==> config.mk <==
export PLATFORM = asap7
export DESIGN_NAME = mem_fill_master
export DESIGN_NICKNAME = d
export VERILOG_FILES = /design/src/rtl/mem_fill_master.sv
export SDC_FILE = /design/constraint.sdc
export NUM_CORES = 1
export LEC_CHECK = 0
export ABC_AREA = 1
export BUFFER_PORTS_ARGS = -buffer_cell BUFx4_ASAP7_75t_R
export CAP_MARGIN = 20
export CORE_ASPECT_RATIO = 0.75
export CORE_MARGIN = 0.5
export CORE_UTILIZATION = 30
export CORNER = BC
export CTS_CLUSTER_DIAMETER = 15
export DETAILED_ROUTE_END_ITERATION = 16
export GPL_TIMING_DRIVEN = 0
export PLACE_DENSITY = 0.52
export SKIP_CTS_REPAIR_TIMING = 1
export SYNTH_ARGS = -nofsm -noshare
export SYNTH_HDL_FRONTEND = slang
export SYNTH_SLANG_ARGS = --single-unit
==> constraint.sdc <==
# times in ps, capacitances in fF
create_clock -name clk -period 250 [get_ports clk]
set_input_delay 37.5 -clock clk [delete_from_list [all_inputs] [get_ports clk]]
set_output_delay 37.5 -clock clk [all_outputs]
set_load 1 [all_outputs]
==> src/rtl/mem_fill_master.sv <==
// Avalon-MM fill master: writes a constant or incrementing word pattern over a
// programmed word range, configured through a four-register Avalon-MM slave.
module mem_fill_master #(
  parameter int LEN_W = 16
) (
  input  logic        clk,
  input  logic        reset_n,
  input  logic [1:0]  s_address,
  input  logic        s_write,
  input  logic [31:0] s_writedata,
  input  logic        s_read,
  output logic [31:0] s_readdata,
  output logic [31:0] m_address,
  output logic [31:0] m_writedata,
  output logic        m_write,
  input  logic        m_waitrequest,
  output logic        irq
);

  typedef enum logic [1:0] {
    ST_IDLE   = 2'd0,
    ST_RUN    = 2'd1,
    ST_FINISH = 2'd2
  } state_t;

  state_t             state_r;
  state_t             state_s;

  logic [31:0]        base_r;
  logic [LEN_W-1:0]   length_r;
  logic [31:0]        pattern_r;
  logic               inc_r;
  logic               irq_en_r;
  logic               done_r;
  logic               abort_pend_r;
  logic [LEN_W-1:0]   cnt_r;

  logic               ctrl_wr_s;
  logic               go_s;
  logic               clr_s;
  logic               abort_s;
  logic               busy_s;
  logic               accept_s;
  logic               last_s;
  logic               len_zero_s;
  logic               start_s;
  logic               zero_go_s;

  assign ctrl_wr_s  = s_write && (s_address == 2'd0);
  assign go_s       = ctrl_wr_s && s_writedata[0];
  assign clr_s      = ctrl_wr_s && s_writedata[3];
  assign abort_s    = ctrl_wr_s && s_writedata[4];
  assign busy_s     = (state_r == ST_RUN);
  assign accept_s   = m_write && !m_waitrequest;
  // The final word, or the first word accepted once an abort is pending, ends the run.
  assign last_s     = busy_s && accept_s &&
                      ((cnt_r == LEN_W'(1'b1)) || abort_pend_r);
  assign len_zero_s = (length_r == {LEN_W{1'b0}});
  assign start_s    = !busy_s && go_s && !len_zero_s;
  assign zero_go_s  = !busy_s && go_s && len_zero_s;

  // State register
  always_ff @(posedge clk or negedge reset_n) begin
    if (!reset_n) begin
      state_r <= ST_IDLE;
    end else begin
      state_r <= state_s;
    end
  end

  // Next-state logic; FINISH lasts one cycle but can already accept a new GO
  always_comb begin
    state_s = state_r;
    case (state_r)
      ST_IDLE, ST_FINISH: begin
        if (go_s) begin
          state_s = len_zero_s ? ST_FINISH : ST_RUN;
        end else begin
          state_s = ST_IDLE;
        end
      end
      ST_RUN: begin
        if (last_s) begin
          state_s = ST_FINISH;
        end else begin
          state_s = ST_RUN;
        end
      end
      default: begin
        state_s = ST_IDLE;
      end
    endcase
  end

  // Configuration registers; mode bits update any time, range/pattern only when idle
  always_ff @(posedge clk or negedge reset_n) begin
    if (!reset_n) begin
      base_r    <= 32'd0;
      length_r  <= {LEN_W{1'b0}};
      pattern_r <= 32'd0;
      inc_r     <= 1'b0;
      irq_en_r  <= 1'b0;
    end else begin
      if (ctrl_wr_s) begin
        inc_r    <= s_writedata[1];
        irq_en_r <= s_writedata[2];
      end
      if (s_write && !busy_s) begin
        case (s_address)
          2'd1:    base_r    <= {s_writedata[31:2], 2'b00};
          2'd2:    length_r  <= s_writedata[LEN_W-1:0];
          2'd3:    pattern_r <= s_writedata;
          default: ;
        endcase
      end
    end
  end

  // Master write datapath: only advances on an accepted beat, so a stalled beat stays put
  always_ff @(posedge clk or negedge reset_n) begin
    if (!reset_n) begin
      m_address    <= 32'd0;
      m_writedata  <= 32'd0;
      m_write      <= 1'b0;
      cnt_r        <= {LEN_W{1'b0}};
      abort_pend_r <= 1'b0;
    end else begin
      if (start_s) begin
        m_address   <= base_r;
        m_writedata <= pattern_r;
        m_write     <= 1'b1;
        cnt_r       <= length_r;
      end else if (busy_s && accept_s) begin
        m_address <= m_address + 32'd4;
        if (inc_r) begin
          m_writedata <= m_writedata + 32'd1;
        end
        cnt_r <= cnt_r - LEN_W'(1'b1);
        if (last_s) begin
          m_write <= 1'b0;
        end
      end
      if (busy_s && !last_s && abort_s) begin
        abort_pend_r <= 1'b1;
      end else if (!busy_s || last_s) begin
        abort_pend_r <= 1'b0;
      end
    end
  end

  // Completion flag and level interrupt; a GO that starts a run clears DONE even with CLR_DONE
  always_ff @(posedge clk or negedge reset_n) begin
    if (!reset_n) begin
      done_r <= 1'b0;
      irq    <= 1'b0;
    end else begin
      if (start_s) begin
        done_r <= 1'b0;
      end else if (zero_go_s || last_s) begin
        done_r <= 1'b1;
      end else if (clr_s) begin
        done_r <= 1'b0;
      end
      irq <= done_r && irq_en_r;
    end
  end

  // Registered slave read port
  always_ff @(posedge clk or negedge reset_n) begin
    if (!reset_n) begin
      s_readdata <= 32'd0;
    end else if (s_read) begin
      case (s_address)
        2'd0:    s_readdata <= {28'd0, done_r, irq_en_r, inc_r, busy_s};
        2'd1:    s_readdata <= base_r;
        2'd2:    s_readdata <= 32'(length_r);
        2'd3:    s_readdata <= pattern_r;
        default: s_readdata <= 32'd0;
      endcase
    end
  end

endmodule

# Word level (Yosys, flattened, before mapping)
# Cells that the tools add are included.
[word_totals]
reg_bits = 198
inputBits = 39
out_inout_bits = 98
word_cells = 78
[op_classes]
add_sub_neg = 3
eq_ne = 6
mux = 20
n_reduce_logical = 35
[ops]
columns = ["cell", "count"]
rows = [
  ["2-to-1 mux 32 bit", 5],
  ["case mux 32 bit (4 select lines)", 1],
  ["adder 32 x 1 -> 32 bit, second input constant", 1],
  ["adder 32 x 3 -> 32 bit, second input constant", 1],
  ["2-to-1 mux 16 bit", 2],
  ["== test 16 x 1 -> 1 bit, second input constant", 1],
  ["zero test 16 bit", 1],
  ["subtractor 16 x 1 -> 16 bit, second input constant", 1],
  ["logical AND 1 bit", 14],
  ["AND reduction 2 bit", 5],
  ["2-to-1 mux 1 bit", 8],
  ["nonzero test 2 bit", 4],
  ["== test 2 bit, second input constant", 3],
  ["2-to-1 mux 2 bit", 3],
  ["== test 2 x 1 -> 1 bit, second input constant", 2],
  ["zero test 1 bit", 4],
  ["zero test 2 bit", 2],
  ["case mux 2 bit (2 select lines)", 1],
  ["logical OR 1 bit", 3],
  ["nonzero test 3 bit", 1],
  ["OR reduction 2 bit", 1],
]

# Depth between registers and ports, before layout
# Gate-level depths: netlist (run 1).
[logic_depth]
depth_word = 8
mapped_depth = 10

# Worst setup path after synthesis (run 1)
# OpenSTA, ideal clock, no wires.
[synth_timing]
kind = "reg2reg"
from = "register cnt_r[0]"
to = "register cnt_r[13]"
t_arrival_ps = 202.9
required_ps = 234.6
slack_ps = 31.7
path_stages_with_launch = 9
path_buffers = 0
path_cell_list = "DFFASRHQNx1 -> NAND2x1 -> NOR2x1 -> NAND2x1 -> NOR2x1 -> NAND2x1 -> NOR2x1 -> XOR2x2 -> OAI21x1"
[synth_between]
elab_chain_len = 3
[synth_rtl]
columns = ["item", "line_no", "text"]
rows = [
  ["from (decl)", "36", "logic [LEN_W-1:0] cnt_r;"],
  ["from (signal assigned)", "125", "cnt_r <= {LEN_W{1'b0}};"],
  ["from (signal assigned)", "132", "cnt_r <= length_r;"],
  ["from (signal assigned)", "138", "cnt_r <= cnt_r - LEN_W'(1'b1);"],
  ["subtractor 16 x 1 -> 16 bit", "138", ""],
  ["2-to-1 mux 16 bit", "133", "end else if (busy_s && accept_s) begin"],
  ["2-to-1 mux 16 bit", "128", "if (start_s) begin"],
]
# Every way passes these cells. The select of a mux whose other input is x is not followed.
# A chain may end at the register's enable or synchronous reset.

# Worst setup path in the final report (run 1)
[layout_timing]
from = "register state_r[0]"
to = "register m_address[18]"
[layout_between]
elab_chain_len = 5
word_cells_on_any_way = 7
[layout_rtl]
columns = ["item", "line_no", "text"]
rows = [
  ["from (decl)", "26", "state_t state_r;"],
  ["from (signal assigned)", "67", "state_r <= state_s;"],
  ["== test 2 x 1 -> 1 bit (*)", "53", "assign busy_s = (state_r == ST_RUN);"],
  ["zero test 1 bit", "59", "assign start_s = !busy_s && go_s && !len_zero_s;"],
  ["logical AND 1 bit (2 in a row)", "59", ""],
  ["2-to-1 mux 32 bit or nonzero test 2 bit (tied branches)", "--", ""],
  ["to (signal assigned)", "129", "m_address <= base_r;"],
  ["to (signal assigned)", "134", "m_address <= m_address + 32'd4;"],
  ["to (decl)", "13", "output logic [31:0] m_address,"],
]
# Every way passes the cells marked *; elsewhere a longest branch is shown, timed or not.

==> results.ini, run 1 <==
[synthesis]
ys_ff_latch=196
syn-cell-area_um2=172.4
seq_area_frac_synth=0.4310
ys_types=31
synth.avg_cell_area_um2=0.1313
postSynthCellCount=1313
ys_async_sr_fraction=1.000
yosys_warnings=1
synthFlopType=DFFASRHQNx1

[place]
place_hpwl_um=4006
place_congestion=0.5763
placed_cell_area_um2=201.2
io_buffers=134

[timing]
fmax_ghz=4.134
rsz0062_at_grt=no
min_period_ps=241.9
period_share=0.9675
relSlewSlack=0.4539
setup_viol=0
final-max-slew-violation-count=0
hold_viol=0
worst_pin_slew_ps=174.8
fin_setup_tns_ps=0
finClkSkew_ps=5.088

[worst_setup_path]
endpoint_kind=flop
worstPathRequired_ps=295
crit_fanout=10
critPathBufInv=3
crit_arrival_ps=287
crit_top_cell=BUFx2
path_cells=NOR2x2 -> AND3x1 -> BUFx2 -> BUFx2 -> BUFx2 -> OAI21x1 -> NAND3x1
worstSetupStartpointType=flop
worstSetupPathType=reg2reg
cp_slowest_cell=DFFASRHQNx1
cp_top_family=buffers and inverters
max_stage_delay_ps=52

[clock_network]
cts_tree=done
cts-buffers-inserted=17
clock-sinks=196
clk_latency_ps=63
ctsHtreeMaxLevel=4
cts_root_buffer=BUFx8
cts_buffer_depth=2
clk_pin_slew_ps=13

[detailed_routing]
vias_per_cell=7.039
vias=13230
dr.pass1.iters=4
drt-wirelength-per-cell_um=2.679
drt_wl_total_um=5037
drc=0
first_iter_violations=308
ant_nets=0

[power]
p_per_area_nw_per_um2=29690
p_total_w=0.006228
peakVddDrop_mv=8.409
power_leakage_nw=100.4

[grt]
grt_pass1_wl_um=7273
gr-usage-all-layers=0.09733
grt_pass1_vias=11660
grt_max_degree=66
overflow=0

[floorplanning]
die_w_um=28.68
fp.dieArea_um2=624.1
chipHeight_um=21.76
num_io_pins=137
core_area_um2=566.2
row_count=76
start_util=0.3045

[final_layout]
postLayoutCellArea_um2=209.8
drive_gt1_frac=0.2031
fillCellCount=2905
layout_common_cells=INVx1 (243), DFFASRHQNx1 (196), TIEHIx1 (196)
finalNetCount=1715
diodes=0
fin_util=0.3705
syn_to_final_growth_pct=21.67
final_common_cell=INVx1

[worst_hold_path]
holdCritPathClass=in2async

[flow_run]
maxCapViolations=0

[outcome]
status=finished clean

-- worst paths after layout --
kind,startpoint,endpoint,slack (ps),cells past startpoint
worst min-delay path,reset_n,base_r[30],1,2
worst min register to register,irq_en_r,irq,34,1
min in group clk,s_write,inc_r,8,3
worst max register to register,state_r[0],m_address[18],8,7
max in group asynchronous,reset_n,pattern_r[0],126,4
worst max-delay path,state_r[0],m_address[18],8,7
-- layout make-up --
class	instances	area, um2	area share
plain buffers	55	4.199	0.02002
multi-input cells	816	83.47	0.3979
tie cells	198	8.661	0.04128
flip-flops and latches	196	74.30	0.3542
inverters	244	10.72	0.05108
clock buffers	23	6.269	0.02989
well taps	191	5.570	0.02655
clock inverters	9	1.021	0.004865
repair buffers	148	15.57	0.07423
-- cells in the mapped netlist, drive strengths merged, types with 2 or more instances --
library cell | instances | area, um2
XOR2 | 20 | 3.208
OR4 | 3 | 0.3062
OAI21 | 79 | 9.215
AOI211 | 3 | 0.5249
AO21 | 149 | 13.03
AOI21 | 20 | 2.333
AO22 | 38 | 4.986
NOR2 | 196 | 17.32
DFFASRHQN | 196 | 74.30
AND3 | 20 | 1.750
OA22 | 15 | 2.187
NAND2 | 142 | 12.54
OR2 | 4 | 0.3499
AOI221 | 2 | 0.4082
OA211 | 2 | 0.2333
INV | 244 | 10.72
BUF | 55 | 4.126
AND4 | 11 | 1.123
NOR3 | 9 | 1.443
AOI22 | 34 | 4.957
AND2 | 40 | 3.499
NAND3 | 12 | 1.925
OA21 | 15 | 1.531
-- kinds of logic (layout without fill, tap and decap cells) --
kind of cell	count (synthesis)	after routing	share of synthesized area
DFF	196	196	0.4310
and+or+nand+nor	437	437	0.2335
other	2	198	0.0005074
AOI/OAI and AO/OA	358	358	0.2294
xor gates and xnor gates	21	21	0.01953
buffers and inverters	299	479	0.08609
-- stage by stage --
stage	instances	hold slack, ps	worst slack (ps)
final	1880	1.340	8.119
after global routing	1880	-0.1741	1.181
after CTS	1869	-15.17	-11.26
after detailed placement	1837	38.49	-15.59
after global placement	1834	38.49	-16.15
after floorplan	1509	20.60	31.71
-- where the power goes --
group          leakage (nW)  internal [W]  switching [W]
Combinational          71.6       0.00122        0.00150
Clock                  6.83      0.000733       0.000521
Sequential             22.0       0.00183       0.000428
-- metal layers --
layer	share of wire	vias to the layer above	routed length (um)	track usage
M7	0	-	0	0
M6	0	0	0	0
M5	0.013	0	65	0.01341
M4	0.087	87	439	0.02573
M3	0.44	802	2223	0.1747
M2	0.46	7643	2309	0.2657
M1	-	4701	-	-
-- registers in the layout, indices dropped and copies added, names as in the netlist --
register      count
irq               1
irq_en_r          1
inc_r             1
m_address        30
cnt_r            16
done_r            1
pattern_r        32
s_readdata       32
m_writedata      32
base_r           30
m_write           1
abort_pend_r      1
state_r           2
length_r         16
Power figures use the tool's default switching activity.
==> run 2, diff against run 1 <==
CELL_PAD_IN_SITES_DETAIL_PLACEMENT = 0   (was unset)
CELL_PAD_IN_SITES_GLOBAL_PLACEMENT = 2   (was unset)
PLACE_DENSITY = 0.7   (was 0.52)
RECOVER_POWER = 100   (was unset)
==> results.ini, run 2 (synthesis results as in run 1) <==
[final_layout]
drive_gt1_frac=0.2011  ; was 0.2031
reg_top3=m_writedata x32, pattern_r x32, s_readdata x32  ; unchanged
fillCellCount=2949  ; was 2,905
diodes=0  ; unchanged
stdcell_count=1877  ; was 1,880
final_common_cell=INVx1  ; unchanged
layout_common_cells=INVx1 (243), DFFASRHQNx1 (196), TIEHIx1 (196)  ; unchanged
syn_to_final_growth_pct=21.13  ; was 21.67%
finalNetCount=1713  ; was 1,715

[timing]
fmax_ghz=4.132  ; was 4.134 GHz
finalWorstSetupSlack_ps=7.982  ; was 8.119 ps
rsz0062_at_grt=no  ; unchanged
final-max-slew-violation-count=0  ; unchanged
period_share=0.9681  ; was 0.9675
min_period_ps=242.0  ; was 241.9 ps
worst_pin_slew_ps=292.1  ; was 174.8 ps
relSlewSlack=0.08730  ; was 0.4539
hold_viol=0  ; unchanged
finClkSkew_ps=7.193  ; was 5.088 ps
setup_viol=0  ; unchanged

[worst_setup_path]
worstPathRequired_ps=294  ; was 295 ps
crit_fanout=6  ; was 10
rrSetupSlack_ps=8  ; about the same
endpoint_kind=flop  ; unchanged
worstSetupStartpoint=cnt_r[0]  ; was state_r[0]
worstSetupStartpointType=flop  ; unchanged
r2r_cells=8  ; was 7
r2r_end=cnt_r[13]  ; was m_address[18]
worstReg2RegStart=cnt_r[0]  ; was state_r[0]
crit_arrival_ps=286  ; was 287 ps
worstSetupEndpoint=cnt_r[13]  ; was m_address[18]
worstSetupPathType=reg2reg  ; unchanged

[floorplanning]
core_area_um2=566.2  ; unchanged
die_w_um=28.68  ; unchanged
num_io_pins=137  ; unchanged
fp.dieArea_um2=624.1  ; unchanged
start_util=0.3045  ; unchanged
chipHeight_um=21.76  ; unchanged
row_count=76  ; unchanged

[outcome]
status=finished clean  ; unchanged

[grt]
gr-usage-all-layers=0.09902  ; was 0.09733
grt_pass1_wl_um=7305  ; was 7273 um
use_m2=0.2599  ; was 0.2657
grt-busiest-layer=M2  ; unchanged
grt_use_m3=0.1843  ; was 0.1747
grt_pass1_vias=11400  ; was 11,660
grt_max_degree=70  ; was 66
grt_use_m4=0.02610  ; was 0.02573
overflow=0  ; unchanged

[power]
peakVddDrop_mv=8.487  ; was 8.409 mV
power_leakage_nw=99.51  ; was 100.4 nW
p_per_area_nw_per_um2=29920  ; was 29,690 nW/um2

[detailed_routing]
drt-wirelength-per-cell_um=2.744  ; was 2.679 um
first_iter_violations=351  ; was 308
dr.pass1.iters=3  ; was 4
drt_wl_total_um=5150  ; was 5037 um
ant_nets=0  ; unchanged
vias=13250  ; was 13,230
drc=0  ; unchanged
vias_per_cell=7.059  ; was 7.039

[clock_network]
ctsHtreeMaxLevel=4  ; unchanged
clock-sinks=196  ; unchanged
cts_buffer_depth=2  ; unchanged
cts_root_buffer=BUFx8  ; unchanged
cts_tree=done  ; unchanged
clk_pin_slew_ps=14  ; was 13 ps
cts-buffers-inserted=17  ; unchanged
clk_latency_ps=64  ; was 63 ps

[place]
place_congestion=0.5837  ; was 0.5763
io_buffers=134  ; unchanged
pre_cts_ws_ps=-16.11  ; was -15.59 ps
place_hpwl_um=4021  ; was 4006 um
dp_cells=1837  ; unchanged

[flow_run]
maxCapViolations=0  ; unchanged

[worst_hold_path]
holdCritPathClass=in2reg  ; was in2async

[run 2: changes by cell type in the layout (fill, tap and decap cells not counted)]
cell / before / now
BUFx12: 2 / 3
BUFx16f: 19 / 16
BUFx3: 16 / 15
BUFx4f: 2 / 1
BUFx8: 3 / 4
CKINVDCx5p33: 1 / 0
INVx3: 3 / 1
INVx5: 3 / 5
NOR2x1: 189 / 190
[run 2: how the worst min path moves through the flow]
stage	startpoint	end	cells past startpoint
finish	s_write	inc_r	3
global route	s_writedata[17]	base_r[17]	4
CTS	reset_n	m_address[27]	2
detailed placement	irq_en_r	irq	1
global placement	irq_en_r	irq	1
floorplan	reset_n	abort_pend_r	0
[run 2: final cells by class]
type	instances	area [um2]	area share
inverters	244	10.72	0.05131
flip-flops and latches	196	74.30	0.3558
clock buffers	23	6.532	0.03128
plain buffers	55	4.170	0.01997
multi-input cells	817	83.56	0.4001
tie cells	198	8.661	0.04147
repair buffers	145	14.58	0.06981
well taps	191	5.570	0.02667
clock inverters	8	0.7582	0.003630
[run 2: metal layers]
metal / wire length (um) / up-vias
M7: 0 / -
M6: 0 / 0
M1: - / 4697
M4: 359 / 102
M3: 2345 / 725
M2: 2359 / 7725
M5: 86 / 0
[run 2: critical path, cell delays in order (launching register included)]
cell	delay [ps]
DFFASRHQNx1	55
NAND2x1	23
NOR2x1	21
NAND2x1	27
NOR2x2	22
NAND2x2	20
NOR2x1	18
XOR2x2	25
OAI21x1	8
[run 2: metrics by stage]
stage / setup TNS, ps / utilization / area [um2] / power, W / hold WS [ps]
floorplan: 0 / - / 181.0 / 0.004153 / 20.60
global placement: -420.1 / 0.3536 / 200.2 / 0.004960 / 37.93
detailed placement: -462.6 / 0.3553 / 201.2 / 0.004977 / 38.24
CTS: -25.58 / 0.3682 / 208.5 / 0.006266 / -9.178
global route: 0 / 0.3688 / 208.8 / 0.006471 / 6.017
finish: 0 / 0.3688 / 208.8 / 0.006249 / 7.862
[run 2: where the power goes]
group | internal [W] | switching [W]
Combinational | 0.00121 | 0.00150
Sequential | 0.00183 | 0.000426
Clock | 0.000766 | 0.000522
Total | 0.00380 | 0.00245
==> run 3, diff against run 2 <==
ABC_AREA = unset   (was 1)
PLACE_DENSITY = 0.69   (was 0.7)
==> results.ini, run 3 <==
[synthesis]
synthTopCellsByCount=DFFASRHQNx1 (196), AO21x1 (167), INVx1 (147)  ; was INVx1 (243), DFFASRHQNx1 (196), NOR2x1 (193)
ys_ff_latch=196  ; unchanged
yosys.area.top_type=DFFASRHQNx1  ; unchanged
synth_area_leaders=DFFASRHQNx1 (49%), AO21x1 (9.7%), NOR2x1 (6.8%)  ; was DFFASRHQNx1 (43%), NOR2x1 (9.8%), AO21x1 (7.6%)
syn-cell-area_um2=150.8  ; was 172.4 um2
synth.most_common_cell=DFFASRHQNx1  ; was INVx1
yosys_warnings=1  ; unchanged
ys_async_sr_fraction=1.000  ; unchanged
ys_types=38  ; was 31
postSynthCellCount=1047  ; was 1,313
synth.avg_cell_area_um2=0.1441  ; was 0.1313 um2
seq_area_frac_synth=0.4926  ; was 0.4310
synth_top_area_share=0.4926  ; was 0.4310
synthFlopType=DFFASRHQNx1  ; unchanged

[place]
place_congestion=0.5767  ; was 0.5837
io_buffers=132  ; was 134
place_hpwl_um=3492  ; was 4021 um
dp_cells=1556  ; was 1,837

[final_layout]
layout_common_cells=DFFASRHQNx1 (196), TIEHIx1 (196), AO21x1 (167)  ; was INVx1 (243), DFFASRHQNx1 (196), TIEHIx1 (196)
syn_to_final_growth_pct=27.43  ; was 21.13%
diodes=0  ; unchanged
drive_gt1_frac=0.2968  ; was 0.2011
fillCellCount=2559  ; was 2,949
stdcell_count=1657  ; was 1,877
reg_top3=m_writedata x32, pattern_r x32, s_readdata x32  ; unchanged
finalNetCount=1505  ; was 1,713
fin_util=0.3885  ; was 0.3688

[clock_network]
clock-sinks=196  ; unchanged
clk_latency_ps=63  ; was 64 ps
cts-buffers-inserted=17  ; unchanged
cts_tree=done  ; unchanged
cts_buffer_depth=2  ; unchanged
ctsHtreeMaxLevel=4  ; unchanged
clk_pin_slew_ps=16  ; was 14 ps
cts_root_buffer=BUFx8  ; unchanged

[floorplanning]
die_w_um=26.89  ; was 28.68 um
num_io_pins=137  ; unchanged
row_count=71  ; was 76
start_util=0.3049  ; was 0.3045
fp.dieArea_um2=549.1  ; was 624.1 um2
core_area_um2=494.8  ; was 566.2 um2
chipHeight_um=20.42  ; was 21.76 um

[timing]
hold_ws_ps=5.170  ; was 7.862 ps
min_period_ps=268.0  ; was 242.0 ps
setup_viol=14  ; was 0
rsz0062_at_grt=yes  ; was no
fmax_ghz=3.732  ; was 4.132 GHz
final-max-slew-violation-count=0  ; unchanged
worst_pin_slew_ps=264.2  ; was 292.1 ps
relSlewSlack=0.1743  ; was 0.08730
hold_viol=0  ; unchanged
finalWorstSetupSlack_ps=-17.97  ; was 7.982 ps
period_share=1.072  ; was 0.9681
finClkSkew_ps=6.770  ; was 7.193 ps

[grt]
grt_pass1_wl_um=6603  ; was 7305 um
grt_pass1_vias=10190  ; was 11,400
gr-usage-all-layers=0.1018  ; was 0.09902
grt_max_degree=71  ; was 70
overflow=0  ; unchanged

[flow_run]
maxCapViolations=0  ; unchanged

[detailed_routing]
drt-wirelength-per-cell_um=2.821  ; was 2.744 um
ant_nets=0  ; unchanged
first_iter_violations=331  ; was 351
drt_wl_total_um=4675  ; was 5150 um
vias_per_cell=7.355  ; was 7.059
dr.pass1.iters=4  ; was 3
drc=0  ; unchanged
vias=12190  ; was 13,250

[outcome]
status=finished, violations left  ; was finished clean
violations=negative setup slack

[worst_hold_path]
holdCritPathClass=in2reg  ; unchanged
min_path_cells=3  ; unchanged

[worst_setup_path]
worstSetupPathType=reg2reg  ; unchanged
endpoint_kind=flop  ; unchanged
worstSetupStartpointType=flop  ; unchanged
crit_arrival_ps=323  ; was 286 ps
crit_fanout=7  ; was 6
rrSetupSlack_ps=-18  ; was 8 ps
r2r_cells=7  ; was 8
worstPathRequired_ps=305  ; was 294 ps

[power]
p_per_area_nw_per_um2=31670  ; was 29,920 nW/um2
peakVddDrop_mv=8.345  ; was 8.487 mV
power_leakage_nw=95.53  ; was 99.51 nW

## run 3: worst paths after layout
| check | from | endpoint |
|---|---|---|
| min | s_writedata[31] | base_r[31] |
| max reg2reg | m_address[2] | m_address[31] |
| max in group asynchronous | reset_n | m_writedata[10] |
| min in group asynchronous | reset_n | m_address[21] |
| max | m_address[2] | m_address[31] |
| min reg2reg | s_readdata[26] | s_readdata[26] |
## run 3: report_power, final
group / switching [W] / internal [W] / total [W]
clock: 0.000510 / 0.000712 / 0.00122
sequential: 0.000633 / 0.00183 / 0.00246
combinational: 0.00103 / 0.00138 / 0.00241
total: 0.00217 / 0.00391 / 0.00609
## run 3: per-stage QoR
stage / total power [W] / setup TNS, ps / setup slack, ps / area, um2
final: 0.006088 / -79.22 / -17.97 / 192.2
after global routing: 0.006289 / -178.0 / -21.50 / 192.2
after CTS: 0.005972 / -1953 / -46.14 / 186.2
after detailed placement: 0.004744 / -1577 / -40.21 / 179.1
after global placement: 0.004736 / -1594 / -39.68 / 178.1
after floorplan: 0.003945 / -18.05 / -12.63 / 159.4
## run 3: final cells by class
class / instances / area, um2 / share of cell area
Multi-Input combinational cell: 646 / 66.32 / 0.3450
Clock buffer: 23 / 6.109 / 0.03178
Buffer: 56 / 4.841 / 0.02518
Inverter: 147 / 6.459 / 0.03360
Clock inverter: 9 / 1.021 / 0.005309
Tap cell: 178 / 5.190 / 0.02700
Sequential cell: 196 / 74.30 / 0.3865
Timing Repair Buffer: 204 / 19.32 / 0.1005
Tie cell: 198 / 8.661 / 0.04505
## run 3: routing by layer
| metal | up-vias | global-route usage | wire length (um) |
|---|---|---|---|
| M1 | 4199 | - | - |
| M3 | 717 | 0.1854 | 2111 |
| M4 | 112 | 0.02254 | 347 |
| M7 | - | 0 | 0 |
| M6 | 0 | 0 | 0 |
| M2 | 7160 | 0.2761 | 2134 |
| M5 | 0 | 0.01574 | 82 |
## run 3: critical path, cell delays in order (launching register included)
cell and delay [ps]:
DFFASRHQNx1 52, OR5x1 36, BUFx6f 16, OR3x2 28
OR4x2 39, OR4x2 40, OA211x2 24, OR3x2 22
## run 3: logic make-up (layout without fill, tap and decap cells)
| family | after synthesis | after routing | share of synthesized area |
|---|---|---|---|
| AOI/OAI and AO/OA | 325 | 325 | 0.2304 |
| xor gates and xnor gates | 23 | 23 | 0.02445 |
| buffers and inverters | 203 | 439 | 0.07017 |
| DFF | 196 | 196 | 0.4926 |
| other | 2 | 198 | 0.0005799 |
| and+or+nand+nor | 298 | 298 | 0.1818 |
